--- config.mk ---
export PLATFORM = ihp-sg13g2
export DESIGN_NAME = operand_fetch_flat
export DESIGN_NICKNAME = d
export VERILOG_FILES = /design/src/rtl/operand_fetch_pkg.sv /design/src/rtl/operand_fetch_if.sv /design/src/rtl/operand_fetch_regfile.sv /design/src/rtl/operand_fetch.sv /design/src/flat_wrapper.sv
export SDC_FILE = /design/constraint.sdc
export NUM_CORES = 1
export LEC_CHECK = 0
export BUFFER_PORTS_ARGS = -buffer_cell sg13g2_buf_2
export CELL_PAD_IN_SITES_DETAIL_PLACEMENT = 1
export CELL_PAD_IN_SITES_GLOBAL_PLACEMENT = 2
export CORE_ASPECT_RATIO = 1.1
export CORE_MARGIN = 18
export CORE_UTILIZATION = 35
export CTS_BUF_LIST = sg13g2_buf_4 sg13g2_buf_8
export DETAILED_ROUTE_END_ITERATION = 12
export PLACE_DENSITY_LB_ADDON = 0.08
export SETUP_SLACK_MARGIN = 0.2
export SYNTH_ARGS = -nofsm -noshare
export SYNTH_HDL_FRONTEND = slang
export SYNTH_SLANG_ARGS = --single-unit
--- constraint.sdc ---
create_clock -name clk -period 1.3 [get_ports clk]
set_clock_uncertainty 0.1 [all_clocks]
set_input_delay 0.195 -clock clk [delete_from_list [all_inputs] [get_ports clk]]
set_output_delay 0.195 -clock clk [all_outputs]
set_load 0.03 [all_outputs]
--- src/rtl/operand_fetch_pkg.sv ---
// Shared definitions for the operand fetch stage and its neighbours.
// Holds the datapath width, the register count, the shift-control
// encodings shared with the shifter, and the fetch FSM state type.
package operand_fetch_pkg;

    localparam int REG_SIZE = 16;
    localparam int NUM_REGS = 8;
    localparam int IDX_W    = $clog2(NUM_REGS);

    // Shift control encodings carried alongside the B operand.
    localparam logic [1:0] SHIFT_NO         = 2'b00;
    localparam logic [1:0] SHIFT_LEFT_ZERO  = 2'b01;
    localparam logic [1:0] SHIFT_RIGHT_ZERO = 2'b10;
    localparam logic [1:0] SHIFT_RIGHT_COPY = 2'b11;

    typedef enum logic [1:0] {
        IDLE    = 2'd0,
        FETCH_A = 2'd1,
        FETCH_B = 2'd2,
        OUT     = 2'd3
    } state_t;

endpackage

--- src/rtl/operand_fetch_if.sv ---
// Bus bundle for the operand fetch stage.
//   request side  : req_valid, req_ready, rd_a_num, rd_b_num, shift_in
//   writeback     : wb_en, wb_num, wb_data
//   operand side  : out_valid, out_ready, a_out, b_out, shift_out
// Handshake rule (both request and operand sides): a transfer happens on a
// rising clock edge where valid and ready are both 1; the producer keeps its
// payload stable while valid=1 and ready=0.
// slave  : the operand fetch stage itself.
// master : the environment (issue logic, writeback, downstream consumer).
interface operand_fetch_if;
    import operand_fetch_pkg::*;

    logic                req_valid;
    logic                req_ready;
    logic [IDX_W-1:0]    rd_a_num;
    logic [IDX_W-1:0]    rd_b_num;
    logic [1:0]          shift_in;

    logic                wb_en;
    logic [IDX_W-1:0]    wb_num;
    logic [REG_SIZE-1:0] wb_data;

    logic                out_valid;
    logic                out_ready;
    logic [REG_SIZE-1:0] a_out;
    logic [REG_SIZE-1:0] b_out;
    logic [1:0]          shift_out;

    modport slave (
        input  req_valid, rd_a_num, rd_b_num, shift_in,
        input  wb_en, wb_num, wb_data,
        input  out_ready,
        output req_ready, out_valid, a_out, b_out, shift_out
    );

    modport master (
        output req_valid, rd_a_num, rd_b_num, shift_in,
        output wb_en, wb_num, wb_data,
        output out_ready,
        input  req_ready, out_valid, a_out, b_out, shift_out
    );

endinterface

--- src/rtl/operand_fetch_regfile.sv ---
// Register file: DEPTH x WIDTH, one synchronous write port, one
// combinational read port, asynchronous active-low clear of every entry.
// Ports:
//   clk, rst_n        clock, async active-low clear
//   wr_en/wr_idx/wr_data  write port (takes effect at the rising edge)
//   rd_idx/rd_data    combinational read port (pre-write contents)
module operand_fetch_regfile #(
    parameter int WIDTH = 16,
    parameter int DEPTH = 8,
    parameter int IDX_W = $clog2(DEPTH)
) (
    input  logic             clk,
    input  logic             rst_n,
    input  logic             wr_en,
    input  logic [IDX_W-1:0] wr_idx,
    input  logic [WIDTH-1:0] wr_data,
    input  logic [IDX_W-1:0] rd_idx,
    output logic [WIDTH-1:0] rd_data
);

    logic [WIDTH-1:0] mem [DEPTH];

    always_ff @(posedge clk or negedge rst_n) begin
        if (!rst_n) begin
            for (int i = 0; i < DEPTH; i++) begin
                mem[i] <= '0;
            end
        end else if (wr_en) begin
            mem[wr_idx] <= wr_data;
        end
    end

    assign rd_data = mem[rd_idx];

endmodule

--- src/rtl/operand_fetch.sv ---
// Operand fetch stage. On an accepted request it reads source A, then
// source B, through the single register file read port in consecutive
// cycles, and presents the latched pair plus shift control downstream.
// Ports:
//   clk, rst_n  clock, asynchronous active-low reset
//   bus         operand_fetch_if.slave (request, writeback, operand sides)
//   state       current FSM state, for observation only
module operand_fetch
    import operand_fetch_pkg::*;
(
    input  logic                 clk,
    input  logic                 rst_n,
    operand_fetch_if.slave       bus,
    output state_t               state
);

    state_t              state_q;
    state_t              state_d;

    logic [IDX_W-1:0]    a_num_q;
    logic [IDX_W-1:0]    b_num_q;
    logic [1:0]          shift_q;
    logic [REG_SIZE-1:0] a_q;
    logic [REG_SIZE-1:0] b_q;

    logic [IDX_W-1:0]    rd_idx;
    logic [REG_SIZE-1:0] rf_data;
    logic [REG_SIZE-1:0] rd_value;

    operand_fetch_regfile #(
        .WIDTH (REG_SIZE),
        .DEPTH (NUM_REGS),
        .IDX_W (IDX_W)
    ) u_regfile (
        .clk     (clk),
        .rst_n   (rst_n),
        .wr_en   (bus.wb_en),
        .wr_idx  (bus.wb_num),
        .wr_data (bus.wb_data),
        .rd_idx  (rd_idx),
        .rd_data (rf_data)
    );

    // The read port serves A in FETCH_A and B in FETCH_B; outside those
    // states the value is unused.
    assign rd_idx = (state_q == FETCH_B) ? b_num_q : a_num_q;

    // A write landing on the register being read this cycle is forwarded,
    // since the register file only shows it after the edge.
    assign rd_value = (bus.wb_en && (bus.wb_num == rd_idx)) ? bus.wb_data : rf_data;

    always_comb begin
        state_d = state_q;
        case (state_q)
            IDLE:    if (bus.req_valid) state_d = FETCH_A;
            FETCH_A: state_d = FETCH_B;
            FETCH_B: state_d = OUT;
            OUT:     if (bus.out_ready) state_d = IDLE;
            default: state_d = IDLE;
        endcase
    end

    always_ff @(posedge clk or negedge rst_n) begin
        if (!rst_n) begin
            state_q <= IDLE;
        end else begin
            state_q <= state_d;
        end
    end

    // Indices and shift control are captured only at acceptance; operands
    // are captured once and then held, so later writes cannot disturb them.
    always_ff @(posedge clk or negedge rst_n) begin
        if (!rst_n) begin
            a_num_q <= '0;
            b_num_q <= '0;
            shift_q <= SHIFT_NO;
            a_q     <= '0;
            b_q     <= '0;
        end else begin
            case (state_q)
                IDLE: begin
                    if (bus.req_valid) begin
                        a_num_q <= bus.rd_a_num;
                        b_num_q <= bus.rd_b_num;
                        shift_q <= bus.shift_in;
                    end
                end
                FETCH_A: a_q <= rd_value;
                FETCH_B: b_q <= rd_value;
                default: ;
            endcase
        end
    end

    assign bus.req_ready = (state_q == IDLE);
    assign bus.out_valid = (state_q == OUT);
    assign bus.a_out     = a_q;
    assign bus.b_out     = b_q;
    assign bus.shift_out = shift_q;
    assign state         = state_q;

endmodule

--- src/flat_wrapper.sv ---
// flat-port wrapper written by rule: the top's interface ports become plain ports
module operand_fetch_flat import operand_fetch_pkg::*;
  (clk, rst_n, state, bus_req_valid, bus_rd_a_num, bus_rd_b_num, bus_shift_in, bus_wb_en, bus_wb_num, bus_wb_data, bus_out_ready, bus_req_ready, bus_out_valid, bus_a_out, bus_b_out, bus_shift_out);
  operand_fetch_if bus_i ();
  input  logic clk;
  input  logic rst_n;
  output state_t state;
  input wire logic [$bits(bus_i.req_valid)-1:0] bus_req_valid;
  input wire logic [$bits(bus_i.rd_a_num)-1:0] bus_rd_a_num;
  input wire logic [$bits(bus_i.rd_b_num)-1:0] bus_rd_b_num;
  input wire logic [$bits(bus_i.shift_in)-1:0] bus_shift_in;
  input wire logic [$bits(bus_i.wb_en)-1:0] bus_wb_en;
  input wire logic [$bits(bus_i.wb_num)-1:0] bus_wb_num;
  input wire logic [$bits(bus_i.wb_data)-1:0] bus_wb_data;
  input wire logic [$bits(bus_i.out_ready)-1:0] bus_out_ready;
  output wire logic [$bits(bus_i.req_ready)-1:0] bus_req_ready;
  output wire logic [$bits(bus_i.out_valid)-1:0] bus_out_valid;
  output wire logic [$bits(bus_i.a_out)-1:0] bus_a_out;
  output wire logic [$bits(bus_i.b_out)-1:0] bus_b_out;
  output wire logic [$bits(bus_i.shift_out)-1:0] bus_shift_out;
  assign bus_i.req_valid = bus_req_valid;
  assign bus_i.rd_a_num = bus_rd_a_num;
  assign bus_i.rd_b_num = bus_rd_b_num;
  assign bus_i.shift_in = bus_shift_in;
  assign bus_i.wb_en = bus_wb_en;
  assign bus_i.wb_num = bus_wb_num;
  assign bus_i.wb_data = bus_wb_data;
  assign bus_i.out_ready = bus_out_ready;
  assign bus_req_ready = bus_i.req_ready;
  assign bus_out_valid = bus_i.out_valid;
  assign bus_a_out = bus_i.a_out;
  assign bus_b_out = bus_i.b_out;
  assign bus_shift_out = bus_i.shift_out;
  operand_fetch u_core (.clk(clk), .rst_n(rst_n), .bus(bus_i), .state(state));
endmodule
## Word-level counts from Yosys, hierarchy flattened

Index checks and enable logic that the tools add are counted.

| operators by class | value |
|---|---|
| multiplexer cells | 11 |
| equality and inequality tests | 6 |
| $lt $le $gt $ge | 3 |
| bitwise gates (word level) | 2 |
| reductions and logical operators | 5 |

Operators by type and width:

| cell | number |
|---|---|
| 128-bit bitwise mux | 1 |
| 16-bit two-way mux | 4 |
| 16-bit binary-select mux with 3-bit select | 1 |
| 16-bit demux with 3-bit select | 1 |
| 4-bit >= comparator (second input constant) | 2 |
| 3-bit inverter with 4-bit output | 2 |
| 2-bit case mux with 4 select lines | 1 |
| 2-bit == test (second input constant) | 2 |
| 4-bit by 1-bit < comparator with 1-bit output (second input constant) | 1 |
| 2-bit two-way mux | 2 |
| 2-bit inequality test (second input constant) | 2 |
| 2-bit AND reduction | 2 |
| 3-bit == test | 1 |
| 3-bit two-way mux | 1 |
| 2-bit by 1-bit == test with 1-bit output (second input constant) | 1 |
| 1-bit logical AND | 2 |
| 2-bit logical NOT | 1 |

| word-level totals | value |
|---|---|
| output and inout bits | 38 |
| register bits | 170 |

## Longest topological paths before layout

| depth | value |
|---|---|
| depth after elaboration | 7 |
| depth in mapped cells | 10 |
| gate-level depth less buffers | 6 |

## By module

From an unflattened synthesis, not the netlist that was laid out.

| second synthesis, totals | value |
|---|---|
| cell total of the unflattened synthesis | 664 |
| area total of the unflattened synthesis | 15833.0 µm² |

Modules (own cells, without submodules):

| module | cells an instance | sequential area each (µm²) | instances | area each (µm²) |
|---|---|---|---|---|
| operand_fetch_regfile | 360 | 6270.6 | 1 | 10881.0 |
| operand_fetch | 304 | 2057.5 | 1 | 4952.1 |

## Worst setup path before layout

No wires, ideal clock.

| timing | value |
|---|---|
| path type | reg2reg |
| start point | register u_core.state_q[0], in the netlist u_core.state[0] |
| end point | register u_core.a_q[10], in the netlist u_core.bus.a_out[10] |
| slack | -0.179 ns |
| data required time | 1.081 ns |
| library setup time | 0.119 ns |
| arrival | 1.260 ns |
| stages on the path, launching flop included | 11 |
| period minus slack after synthesis | 1.479 ns |
| cells stage by stage | dfrbpq_1 -> buf_8 -> nand2b_2 -> buf_8 -> mux2_1 -> xnor2_1 -> and3_1 -> buf_8 -> buf_16 -> a22oi_1 -> nand2_1 |

| between the ends | value |
|---|---|
| cells in the longest elaborated chain, start to end | 7 |

Ends and longest elaborated chain:

| item | line | RTL |
|---|---|---|
| start: declaration | operand_fetch.sv:17 | `state_t state_q;` |
| start signal: assignment | operand_fetch.sv:67 | `state_q <= state_d;` |
| 2-bit == test | operand_fetch.sv:46 | `assign rd_idx = (state_q == FETCH_B) ? b_num_q : a_num_q;` |
| 3-bit two-way mux | operand_fetch.sv:46 |  |
| 3-bit inverter with 4-bit output (implied by the code) | operand_fetch_regfile.sv:33 | `assign rd_data = mem[rd_idx];` |
| 16-bit binary-select mux with 3-bit select | operand_fetch_regfile.sv:33 |  |
| 16-bit two-way mux (implied by the code) (2 in a row) | operand_fetch_regfile.sv:33 |  |
| 16-bit two-way mux | operand_fetch.sv:50 | `assign rd_value = (bus.wb_en && (bus.wb_num == rd_idx)) ? bus.wb_data : rf_data;` |
| end signal: assignment | operand_fetch.sv:89 | `FETCH_A: a_q <= rd_value;` |
| end: declaration | operand_fetch.sv:23 | `logic [REG_SIZE-1:0] a_q;` |

Several ways; a longest one is shown, not always the timed one. The select of a mux whose other input is x is not followed.
A chain may end at the register's enable or synchronous reset.

## Worst setup path in the final report

| timing | value |
|---|---|
| start point | register u_core.b_num_q[0] |
| end point | register u_core.a_q[10], in the netlist u_core.bus.a_out[10] |

| between the ends | value |
|---|---|
| cells in the longest elaborated chain, start to end | 6 |

Ends and longest elaborated chain:

| item | line | RTL |
|---|---|---|
| start: declaration | operand_fetch.sv:21 | `logic [IDX_W-1:0] b_num_q;` |
| start signal: assignment | operand_fetch.sv:85 | `b_num_q <= bus.rd_b_num;` |
| 3-bit two-way mux (*) | operand_fetch.sv:46 |  |
| 3-bit inverter with 4-bit output (implied by the code) | operand_fetch_regfile.sv:33 |  |
| 16-bit binary-select mux with 3-bit select | operand_fetch_regfile.sv:33 |  |
| 16-bit two-way mux (implied by the code) (2 in a row) | operand_fetch_regfile.sv:33 |  |
| 16-bit two-way mux (*) | operand_fetch.sv:50 |  |

Mark *: on every way between the ends. The rest lies on a longest branch, timed or not. The select of a mux whose other input is x is not followed.

==> impl_metrics.csv <==
group,metric,value,unit
grt,grt_max_degree,17,
yosys,seq_area_frac_synth,0.477,
routing,drt_iter0_drc,394,
timing,drv_fanout,1,
critical_path,cp_max_fo,8,
clock_network,clk_path_buf_depth,3,
critical_path,startpoint_type,"register",
critical_path,required,1.39,ns
floorplan,core.rowCount,61,
critical_path,r2r-end,"u_core.bus.a_out[10]",
critical_path,rr_startpoint,"u_core.b_num_q[0]",
critical_path,r2r_slack,-0.05,ns
routing,viasPerCell,6.20,
yosys,syn_nets,1052,
status,status,"finished with violations",
critical_path,cp_slowest_cell,"and3_2",
grt,grt_pass1_vias,8859,
routing,vias,8035,
floorplan,coreArea,49000,um^2
timing,finalSetupViolations,32,
timing,fin_tns_setup,-1.04,ns
placement,routabilityCongestion,0.491,
status,violations,"fanout limit, setup timing",
worst_hold_path,hp-class,"in -> reg",
floorplan,initial_core_util,0.356,
finish,final_util,0.453,
routing,wire_per_inst,34.5,um
yosys,syn_area,17500,um^2
clock_network,cts_tree,"done",
floorplan,n_tap_cell,0,
timing,worstMarginPinSlew,0.256,ns
grt,track_usage,0.0891,
yosys,ys_warn_count,1,
grt,grt_overflow_total,0,
worst_hold_path,hold_end,"u_core.bus.b_out[10]",
clock_network,cts_htree_levels,5,
routing,drt_wl_total,44.8,mm
power,p_total,25.3,mW
routing,drtPass1Iterations,4,
yosys,synth_area_leaders,"dfrbpq_1 48%, mux2_1 15%, nand2_1 7.3%",
finish,mostFrequentLayoutCells,"166 x dfrbpq_1, 162 x nand2_1, 139 x nand2b_1, 137 x mux2_1, 124 x a21oi_1",
power,power_density,1140,nW/um^2
finish,layout_commonest_cell,"dfrbpq_1",
critical_path,cp-end-kind,"register",
critical_path,r2r_cells,7,
yosys,synth_seq_cells,170,
timing,final.period_utilization,1.04,
finish,layout-drive-gt1-share,0.268,
timing,fmax,738,MHz
clock_network,clock_sinks,170,
worst_hold_path,hold_depth,3,
yosys,yosysTopAreaCellShare,0.477,
critical_path,cp.arrival,1.44,ns
yosys,ys_types,29,
critical_path,cpPeakStageDelay,0.27,ns
routing,drc_errors,0,
clock_network,clk_latency,0.31,ns
floorplan,die_x,249,um
timing,final_max_slew_viol_count,0,
timing,slew_headroom,0.898,
power,power.leakage,1740,nW
yosys,ys.flop_type,"dfrbpq_1",
yosys,avgSynthCellArea,17.1,um^2
finish,fill_cells,3272,
finish,nNetsFinal,1321,
clock_network,clk_pin_slew,0.03,ns
power,peakVddDrop,11000,uV
finish,area_growth,27.2,%
placement,dpl.cell_count,1199,
placement,io_buffer_count,69,
clock_network,cts_made_buffers,49,
worst_hold_path,hp-start,"bus_wb_data[10]",
critical_path,path_cells,"xnor2_1 > nand4_1 > o21ai_1 > and3_2 > buf_8 > a22oi_1 > nand2_2",
grt,antenna_found_initial,0,
routing,wl_metal4,418,um
timing,min_period,1.35,ns
timing,rsz0062_at_grt,"true",
placement,hpwlAfterDp,33.4,mm
floorplan,io_pins,70,
timing,setup_slack,-0.0542,ns
job,maxCapViolCount,0,
finish,diodes,0,
grt,grt_pass1_wl,67.2,mm
floorplan,dieArea,67300,um^2
floorplan,die_h,270,um
yosys,synthCells,1020,
routing,ant_nets,0,
clock_network,cts-root-buf,"buf_8",
routing,wl_metal2,24.4,mm
yosys,yosysTopAreaCell,"dfrbpq_1",
routing,wl_metal3,20.0,mm
finish,instances_no_fill,1297,
critical_path,worstSetupPathType,"reg -> reg",
finish,multiInputGateArea,8330,um^2
placement,place_ws,-0.227,ns
timing,hold_violations,0,
finish,seq_area,8340,um^2
[sequential cells by signal (all words and copies together) (netlist names)]
signal,count
u_core.a_num_q,3
u_core.bus.shift_out,2
u_core.state,2
u_core.u_regfile.mem,128
u_core.bus.b_out,16
u_core.bus.a_out,16
u_core.b_num_q,3
[cell usage after synthesis, drive strengths merged, types with 2 or more instances]
cell type	number
nor3	65
a22oi	32
nor2	8
o21ai	2
nand2	197
xnor2	4
or2	3
buf	103
xor2	2
mux2	141
dfrbpq	170
nand2b	140
nor4	16
a21oi	131
[logic make-up after synthesis]
family / after synthesis / share of synthesized area
and+or+nand+nor: 434 / 0.218
muxes: 141 / 0.146
DFF: 170 / 0.477
buffers and inverters: 104 / 0.0647
AOI/OAI and AO/OA: 165 / 0.0896
xor gates and xnor gates: 6 / 0.00499
[routing by layer]
layer / vias up / share of wire / global-route usage
Metal4: 0 / 0.0093 / 0
Metal5: - / 0 / 0
Metal2: 3827 / 0.54 / 0.219
Metal3: 61 / 0.45 / 0.145
Metal1: 4147 / - / -
[power breakdown]
part           internal [mW]  switching (mW)
Clock                   2.78            1.68
Sequential              9.05           0.761
Combinational           5.71            5.35
[layout make-up]
cell class | instances | area share
repair buffers | 321 | 0.195
clock buffers | 49 | 0.0520
multi-input cells | 746 | 0.375
inverters | 1 | 0.000245
flip-flops and latches | 170 | 0.375
clock inverters | 10 | 0.00245
[stage by stage]
step	area [um^2]	hold WS [ns]
2_1_floorplan	17700	0.170
3_3_place_gp	20000	0.208
3_5_place_dp	20000	0.212
4_1_cts	22000	0.00243
5_1_grt	22200	0.00290
6_report	22200	0.0297
[worst max-delay path by stage]
stage	cells after the start	endpoint	slack [ns]	startpoint
floorplan	10	u_core.bus.a_out[10]	-0.09	u_core.state[0]
global placement	7	u_core.bus.a_out[7]	-0.11	u_core.b_num_q[2]
detailed placement	11	u_core.bus.a_out[8]	-0.23	u_core.a_num_q[2]
CTS	8	u_core.bus.a_out[9]	-0.07	u_core.state[0]
global route	9	u_core.bus.a_out[11]	-0.15	u_core.state[0]
finish	7	u_core.bus.a_out[10]	-0.05	u_core.b_num_q[0]
[critical path: cells and delay by family, from the launching register on]
| family | cells | cell delay, ns |
|---|---|---|
| AO/OA/AOI/OAI | 2 | 0.16 |
| XOR/XNOR | 1 | 0.13 |
| buffers and inverters | 1 | 0.13 |
| flip-flops | 1 | 0.25 |
| AND/OR/NAND/NOR | 3 | 0.46 |
[timing repair]
action,CTS,global route
gates cloned,0,0
endpoints found under the setup margin,35,43
resized for setup,45,33
endpoints found under the hold margin,37,1
pin swaps,29,17
hold buffers,21,1
setup buffers,11,6
Note: power is estimated with default switching activity, not from simulation.
